===== src/rtl/ld_pkg.sv =====
// Shared load-op definitions for the load alignment buffer.
// The entry data field is sized for the widest legal data path (64 bits);
// narrower instances zero-fill and ignore the upper half.
package ld_pkg;

    localparam int unsigned OW        = 3;
    localparam int unsigned LD_DW_MAX = 64;

    typedef enum logic [OW-1:0] {
        LB  = 3'd0,
        LBU = 3'd1,
        LH  = 3'd2,
        LHU = 3'd3,
        LW  = 3'd4,
        LWU = 3'd5,
        LD  = 3'd6
    } ld_op_e;

    typedef struct packed {
        logic [LD_DW_MAX-1:0] data;
        logic                 misalign;
    } ld_entry_t;

endpackage


===== src/rtl/ld_align_buf_if.sv =====
// Load-beat producer/consumer bundle for ld_align_buf.
// master: load issuer and result consumer; slave: the buffer itself.
interface ld_align_buf_if #(
    parameter int unsigned DW = 32,
    parameter int unsigned OW = 3
);

    localparam int unsigned AW = $clog2(DW / 8);

    logic          flush;
    logic          in_valid;
    logic          in_ready;
    logic [OW-1:0] in_op;
    logic [AW-1:0] in_addr;
    logic [DW-1:0] in_data;
    logic          out_valid;
    logic          out_ready;
    logic [DW-1:0] out_data;
    logic          out_misalign;

    modport master (
        output flush, in_valid, in_op, in_addr, in_data, out_ready,
        input  in_ready, out_valid, out_data, out_misalign
    );

    modport slave (
        input  flush, in_valid, in_op, in_addr, in_data, out_ready,
        output in_ready, out_valid, out_data, out_misalign
    );

endinterface


===== src/rtl/ld_extract.sv =====
// Combinational load extraction: selects the addressed byte/half/word,
// sign- or zero-extends it and flags misalignment.
// Optional feature macro: LD_ALIGN_CHK_EN (report misalignment on the entry).
module ld_extract #(
    parameter int unsigned DW = 32,
    parameter int unsigned OW = 3,
    localparam int unsigned AW = $clog2(DW / 8)
) (
    input  logic [OW-1:0]     op,
    input  logic [AW-1:0]     addr,
    input  logic [DW-1:0]     data,
    output ld_pkg::ld_entry_t ent
);

    import ld_pkg::*;

    logic [DW-1:0] shifted;
    logic [DW-1:0] res;
    logic          mis;

    // Shift the addressed byte to bit 0, then size/extend per op; a misaligned
    // access always yields zero data. LD uses the shifted word too, which equals
    // the raw word whenever it is aligned.
    always_comb begin
        shifted = data >> {addr, 3'b000};
        res     = '0;
        mis     = 1'b0;
        case (op)
            OW'(LB):  res = DW'($signed(shifted[7:0]));
            OW'(LBU): res = DW'(shifted[7:0]);
            OW'(LH): begin
                mis = addr[0];
                res = DW'($signed(shifted[15:0]));
            end
            OW'(LHU): begin
                mis = addr[0];
                res = DW'(shifted[15:0]);
            end
            OW'(LW): begin
                mis = (addr[1:0] != 2'b00);
                res = DW'($signed(shifted[31:0]));
            end
            OW'(LWU): begin
                mis = (addr[1:0] != 2'b00);
                res = DW'(shifted[31:0]);
            end
            OW'(LD): begin
                if (DW == 64) begin
                    mis = (addr != '0);
                    res = shifted;
                end
            end
            default: ;
        endcase
        if (mis) begin
            res = '0;
        end
`ifdef LD_ALIGN_CHK_EN
        ent.misalign = mis;
`else
        ent.misalign = 1'b0;
`endif
        ent.data = LD_DW_MAX'(res);
    end

endmodule


===== src/rtl/ld_align_buf.sv =====
// Load alignment buffer: extracts/extends each accepted load beat and holds
// the results in a 2-entry FIFO with a registered in_ready.
// Optional feature macro: LD_ALIGN_CHK_EN (passed through ld_extract).
module ld_align_buf #(
    parameter int unsigned DW = 32,
    parameter int unsigned OW = 3
) (
    input logic           clk,
    input logic           rst,
    ld_align_buf_if.slave bus
);

    import ld_pkg::*;

    ld_entry_t  ext_ent;
    ld_entry_t  mem_q [2];
    ld_entry_t  mem_d [2];
    ld_entry_t  head;
    logic       wr_ptr_q, wr_ptr_d;
    logic       rd_ptr_q, rd_ptr_d;
    logic [1:0] cnt_q, cnt_d;
    logic       in_ready_q, in_ready_d;
    logic       out_valid;
    logic       push;
    logic       pop;

    ld_extract #(
        .DW(DW),
        .OW(OW)
    ) u_extract (
        .op  (bus.in_op),
        .addr(bus.in_addr),
        .data(bus.in_data),
        .ent (ext_ent)
    );

    // FIFO next state: flush wins over push/pop; in_ready follows next occupancy.
    always_comb begin
        out_valid = (cnt_q != 2'd0);
        push      = bus.in_valid && in_ready_q;
        pop       = out_valid && bus.out_ready;
        wr_ptr_d  = wr_ptr_q;
        rd_ptr_d  = rd_ptr_q;
        cnt_d     = cnt_q;
        mem_d     = mem_q;
        if (bus.flush) begin
            wr_ptr_d = 1'b0;
            rd_ptr_d = 1'b0;
            cnt_d    = '0;
        end else begin
            if (push) begin
                mem_d[wr_ptr_q] = ext_ent;
                wr_ptr_d        = ~wr_ptr_q;
            end
            if (pop) begin
                rd_ptr_d = ~rd_ptr_q;
            end
            case ({push, pop})
                2'b10:   cnt_d = cnt_q + 2'd1;
                2'b01:   cnt_d = cnt_q - 2'd1;
                default: ;
            endcase
        end
        in_ready_d = (cnt_d < 2'd2);
    end

    // Control state: pointers, occupancy and in_ready, cleared asynchronously.
    always_ff @(posedge clk or posedge rst) begin
        if (rst) begin
            wr_ptr_q   <= 1'b0;
            rd_ptr_q   <= 1'b0;
            cnt_q      <= '0;
            in_ready_q <= 1'b1;
        end else begin
            wr_ptr_q   <= wr_ptr_d;
            rd_ptr_q   <= rd_ptr_d;
            cnt_q      <= cnt_d;
            in_ready_q <= in_ready_d;
        end
    end

    // Entry storage is not reset; outputs are masked while empty.
    always_ff @(posedge clk) begin
        mem_q <= mem_d;
    end

    // Head presentation, zero whenever no entry is held.
    always_comb begin
        head             = mem_q[rd_ptr_q];
        bus.in_ready     = in_ready_q;
        bus.out_valid    = out_valid;
        bus.out_data     = out_valid ? DW'(head.data) : '0;
        bus.out_misalign = out_valid && head.misalign;
    end

endmodule

===== src/flat_wrapper.sv =====
// flat-port wrapper written by rule: the top's interface ports become plain ports
module ld_align_buf_flat import ld_pkg::*;
#(
    parameter int unsigned DW = 32,
    parameter int unsigned OW = 3
)
  (clk, rst, bus_flush, bus_in_valid, bus_in_op, bus_in_addr, bus_in_data, bus_out_ready, bus_in_ready, bus_out_valid, bus_out_data, bus_out_misalign);
  ld_align_buf_if #(.DW(DW), .OW(OW)) bus_i ();
  input logic clk;
  input logic rst;
  input wire logic [$bits(bus_i.flush)-1:0] bus_flush;
  input wire logic [$bits(bus_i.in_valid)-1:0] bus_in_valid;
  input wire logic [$bits(bus_i.in_op)-1:0] bus_in_op;
  input wire logic [$bits(bus_i.in_addr)-1:0] bus_in_addr;
  input wire logic [$bits(bus_i.in_data)-1:0] bus_in_data;
  input wire logic [$bits(bus_i.out_ready)-1:0] bus_out_ready;
  output wire logic [$bits(bus_i.in_ready)-1:0] bus_in_ready;
  output wire logic [$bits(bus_i.out_valid)-1:0] bus_out_valid;
  output wire logic [$bits(bus_i.out_data)-1:0] bus_out_data;
  output wire logic [$bits(bus_i.out_misalign)-1:0] bus_out_misalign;
  assign bus_i.flush = bus_flush;
  assign bus_i.in_valid = bus_in_valid;
  assign bus_i.in_op = bus_in_op;
  assign bus_i.in_addr = bus_in_addr;
  assign bus_i.in_data = bus_in_data;
  assign bus_i.out_ready = bus_out_ready;
  assign bus_in_ready = bus_i.in_ready;
  assign bus_out_valid = bus_i.out_valid;
  assign bus_out_data = bus_i.out_data;
  assign bus_out_misalign = bus_i.out_misalign;
  ld_align_buf #(.DW(DW), .OW(OW)) u_core (.clk(clk), .rst(rst), .bus(bus_i));
endmodule

===== config.mk =====
export PLATFORM = asap7
export DESIGN_NAME = ld_align_buf_flat
export DESIGN_NICKNAME = d
export VERILOG_FILES = /design/src/rtl/ld_pkg.sv /design/src/rtl/ld_align_buf_if.sv /design/src/rtl/ld_extract.sv /design/src/rtl/ld_align_buf.sv /design/src/flat_wrapper.sv
export SDC_FILE = /design/constraint.sdc
export NUM_CORES = 1
export LEC_CHECK = 0
export ABC_AREA = 0
export BUFFER_PORTS_ARGS = -buffer_cell BUFx2_ASAP7_75t_R
export CORE_AREA = 2 2 17 17.2
export CORNER = TC
export CTS_BUF_LIST = BUFx8_ASAP7_75t_R
export CTS_CLUSTER_DIAMETER = 25
export DETAILED_ROUTE_END_ITERATION = 16
export DIE_AREA = 0 0 19 19.2
export PLACE_DENSITY = 0.5
export SYNTH_ARGS = -nofsm -noshare
export SYNTH_HDL_FRONTEND = slang
export SYNTH_SLANG_ARGS = --single-unit

===== constraint.sdc =====
# times in ps, capacitances in fF
create_clock -name clk -period 330 [get_ports clk]
set_input_delay 16.5 -clock clk [delete_from_list [all_inputs] [get_ports clk]]
set_output_delay 16.5 -clock clk [all_outputs]
set_load 5 [all_outputs]

Yosys cells after proc, flatten, opt, wreduce, memory -nomap -nowiden. Cells that the tools add are included.

Reductions and logical operators: 12. $lt $le $gt $ge: 4. Eq/ne operators: 7. Add/sub/neg operators: 2. Bitwise operators: 5. Muxes and demuxes: 16. Shifts and indexed selects: 1.

Operator list (number): case mux 32 bit (5 select lines) (1); bitwise mux 130 bit (1); two-way mux 33 bit (3); demux 65 bit (select 1 bit) (1); two-way mux 65 bit (1); two-way mux 32 bit (2); >> shifter 32 x 5 -> 32 bit (1); nonzero test 2 bit (4); == test 3 x 2 -> 1 bit (second input constant) (2); == test 3 bit (second input constant) (2); greater-or-equal comparator 2 bit (second input constant) (2); logical AND 1 bit (4); two-way mux 1 bit (4); inverter 1 -> 2 bit (2); case mux 2 bit (2 select lines) (1); OR reduction 2 bit (2); == test 3 x 1 -> 1 bit (second input constant) (1); logical NOT 3 bit (1); inverter 1 bit (3); adder 2 x 1 -> 2 bit (second input constant) (1); == test 2 x 1 -> 1 bit (second input constant) (1); == test 2 bit (second input constant) (1); less-than comparator 2 x 1 -> 1 bit (second input constant) (1); less-than comparator 2 bit (second input constant) (1); 4 further kinds (4).

Logic and storage cells: 55. Register bits after elaboration: 135.

Logic depth before layout (Yosys ltp).
Depth in word-level cells: 6. Depth in mapped cells: 7.

Hierarchy. A second synthesis with hierarchy kept.

Cells, all modules: 569. Area, all modules: 67.330 µm².

Modules (own cells, without submodules): ld_align_buf (times used 1, cells an instance 352, sequential area each 21.141 µm², area each 46.014 µm²); ld_extract (times used 1, cells an instance 217, sequential area each 0.000 µm², area each 21.316 µm²).

Worst setup path after synthesis. No wires, ideal clock.

Kind: reg-to-reg. Start: register u_core.in_ready_q, in the netlist u_core.bus.in_ready. End: register u_core.mem_q[97] in the netlist's numbering. Arrival time: 233.4 ps. Path slack: 76.5 ps. Clock period less this slack: 253.5 ps. Path buffers: 2. Cell stages (with the launch flop): 8. Cell sequence: DFFASRHQNx1 INVx2 NAND2x2 OR3x1 BUFx3 BUFx2 NAND2x1 OA211x2.

Longest elaborated chain between the ends: 2.

RTL lines: from (decl) (line ld_align_buf.sv:22) `logic in_ready_q, in_ready_d;`; from (signal assigned) (line ld_align_buf.sv:78) `in_ready_q <= in_ready_d;`; logical AND 1 bit (line ld_align_buf.sv:40) `push = bus.in_valid && in_ready_q;`; AND reduction 2 bit (no source line); to (signal assigned) (line ld_align_buf.sv:84) `mem_q <= mem_d;`; to (decl) (line ld_align_buf.sv:16) `ld_entry_t mem_q [2];`.

No other way between the ends. A chain may end at the register's enable or synchronous reset.

Final worst setup path.
Start: register u_core.cnt_q[1]. End: output bus_out_data[31].

Longest elaborated chain between the ends: 2.

RTL lines: from (decl) (line ld_align_buf.sv:21) `logic [1:0] cnt_q, cnt_d;`; from (signal assigned) (line ld_align_buf.sv:77) `cnt_q <= cnt_d;`; nonzero test 2 bit (line ld_align_buf.sv:39) `out_valid = (cnt_q != 2'd0);`; two-way mux 32 bit (line ld_align_buf.sv:92) `bus.out_data = out_valid ? DW'(head.data) : '0;`; to (decl) (line flat_wrapper.sv:19) `output wire logic [$bits(bus_i.out_data)-1:0] bus_out_data;`.

No other way between the ends.

==> run metrics <==
outcome finished, final reports clean; Initial DRC Count 126; fmax 3330 MHz; Pwr Density 12700 nW/um^2; fin crit period 301 ps; Die Ht 19.2 um; RSZ-0062 raised after global routing no; Top-Level Pins 77; fin. max-slew vios 0; Design Area, Final 70.1 sq um; vias in the first global route 4498; clk_skew 2.74 ps; H-tree levels 3; Seq/Total Area, Yosys 33.5%; max-cap check violation count 0; Layout Nets 616; worst setup path class flop to primary output; # diodes 0; Tightest Pin Transition 134 ps; dpl ws 43.8 ps; Final Cycle Share 91.1%; Worst-path clk slew 16 ps; worst-skew pair later-pin latency 53 ps; Detail Placement HPWL 1200 um; Final Hold Vio Count 0; cell row count 55; Max-slew headroom 58.1%; share of cells above drive strength 1 44.5%; Post-Synthesis Cell Area 61.4 sq um; drt total wl 1690 um; Starting Density 27.8%; CP Launch Type flop; core area 221 sq um; routed vias/inst 7.05; CTS tree done; PostCTS Resize Cnt 0; Sinks on Clock Net 69; DRC 0; commonest non-fill, non-tap cell in the layout BUFx2; Cells after Synth 513; Die Area 365 sq um; Lkg Pwr 57.9 nW; worst vdd ir 0.00248 V; setup TNS 0 ps; type of the most critical hold path primary input to asynchronous set/reset pin; Placed Area 67.7 sq um; clock buffer depth 2; Mean Syn Cell Area 0.120 sq um; IO buf count 75; Synthesis Warnings 1; WL per Instance 2.45 um; Root Driver BUFx8; total congestion overflow 0; area added between synthesis and finish 14.0%; Synth Register Bits 69; arrival time of the worst setup path 284 ps; Cells after DPL 669; commonest non-fill, non-tap cells in the layout BUFx2, NAND2x1, OA211x2; Finished Layout Cells 688; GRT Overall Usage 5.56%; DR pass1 iterations 3; final setup margin 29.4 ps; Req. time, crit path 314 ps; first-pass GRT wire length 2530 um; endpoints failing setup 0; Final ANT Viol Nets 0; largest net degree at the start of global routing 67; kind of end point of the critical path primary output; Crit Path Max Fanout 35; library cells used by synthesis 32; Min Hold Slack 2.49 ps; die width 19 um; via count 4848; CTS buffer count 9; GPL Wtd Cong 0.555
## flip-flops by register name, summed over array words and instances (netlist names)
| signal | flops |
|---|---|
| u_core.wr_ptr_q | 1 |
| u_core.cnt_q | 2 |
| u_core.bus.in_ready | 1 |
| u_core.mem_q | 64 |
| u_core.rd_ptr_q | 1 |
## cell families after synthesis
logic type	count (synthesis)	share of synthesized area [%]
compound gates	203	35.7
simple gates	134	19.8
buf+inv	102	10.1
flops	69	33.5
xor+xnor	3	0.783
other cells	2	0.142
## per-stage QoR
| stage | power, mW | util, % |
|---|---|---|
| 2_1_floorplan | 0.643 | - |
| 5_1_grt | 0.919 | 31.7 |
| 4_1_cts | 0.892 | 31.7 |
| 6_report | 0.887 | 31.7 |
| 3_5_place_dp | 0.690 | 30.6 |
| 3_3_place_gp | 0.689 | 30.6 |
## power by group
group / switching [mW] / internal, mW
clock: 0.0964 / 0.108
combinational: 0.146 / 0.152
sequential: 0.0340 / 0.350
## worst paths after layout
path | slack, ps | startpoint | end | depth (start not counted)
max in group asynchronous | 293 | rst | u_core.bus.in_ready | 4
hold reg to reg | 52 | u_core.mem_q[14] | u_core.mem_q[14] | 1
setup / recovery | 29 | u_core.cnt_q[1] | bus_out_data[31] | 4
setup reg to reg | 65 | u_core.bus.in_ready | u_core.mem_q[86] | 6
min in group clk | 4 | bus_out_ready | u_core.rd_ptr_q | 3
hold / removal | 2 | rst | u_core.cnt_q[0] | 4
## cell type report
| cell class | instances | area [sq um] |
|---|---|---|
| Timing Repair Buffer | 91 | 6.87 |
| Tap cell | 110 | 3.21 |
| Tie cell | 6 | 0.262 |
| Multi-Input combinational cell | 340 | 34.6 |
| Inverter | 57 | 2.52 |
| Clock inverter | 5 | 0.335 |
| Clock buffer | 10 | 1.75 |
| Sequential cell | 69 | 20.6 |
| Fill cell | 1053 | 151 |
## synth_stat cells
master       number  area share (%)
OA211x2          72              14
TIELOx1           1           0.071
OAI22x1          14             3.3
AND3x1            1            0.14
NOR2x1            9             1.3
AOI21x1           3            0.57
OA22x2            1            0.24
OAI21x1           8             1.5
AO21x1           58             8.3
OR4x1             1            0.17
BUFx2            30             3.6
XOR2x2            1            0.26
BUFx3            11             1.6
TIEHIx1           1           0.071
DFFASRHQNx1       5             3.1
AOI211x1          1            0.28
BUFx6f            3            0.71
AND4x1            2            0.33
OR3x1            15             2.1
NAND2x2           2            0.47
DFFHQNx1         64              30
NOR3x1            2            0.52
AND2x2           13             1.9
BUFx4f            1            0.19
INVx1            55             3.9
OA21x2           45             7.5
OA221x2           1            0.38
NAND2x1          76              11
INVx2             2            0.19
AND3x4            1            0.33
XNOR2x2           2            0.52
OR2x2            12             1.7
## per-layer routing
layer  wire, um  part of all wire, %  vias to the layer above  global-route usage [%]
M7            0                    0                        -                       0
M6            0                    0                        0                       0
M5           92                  5.4                        0                    2.54
M4          144                  8.5                       62                    1.88
M3          758                   45                      265                    10.2
M2          694                   41                     2650                    12.7
M1            -                    -                     1871                       -
## what timing repair did
action | CTS | global route
hold buffers | 4 | 0
setup endpoints to repair | 0 | 0
setup buffers | 0 | 0
hold endpoints to repair | 7 | 0
## critical path: stages (launching register included)
cell	delay, ps
DFFASRHQNx1	75
NAND2x1	14
BUFx3	45
OA211x2	59
BUFx2	30
No activity file was read; power rests on OpenSTA's default activity.
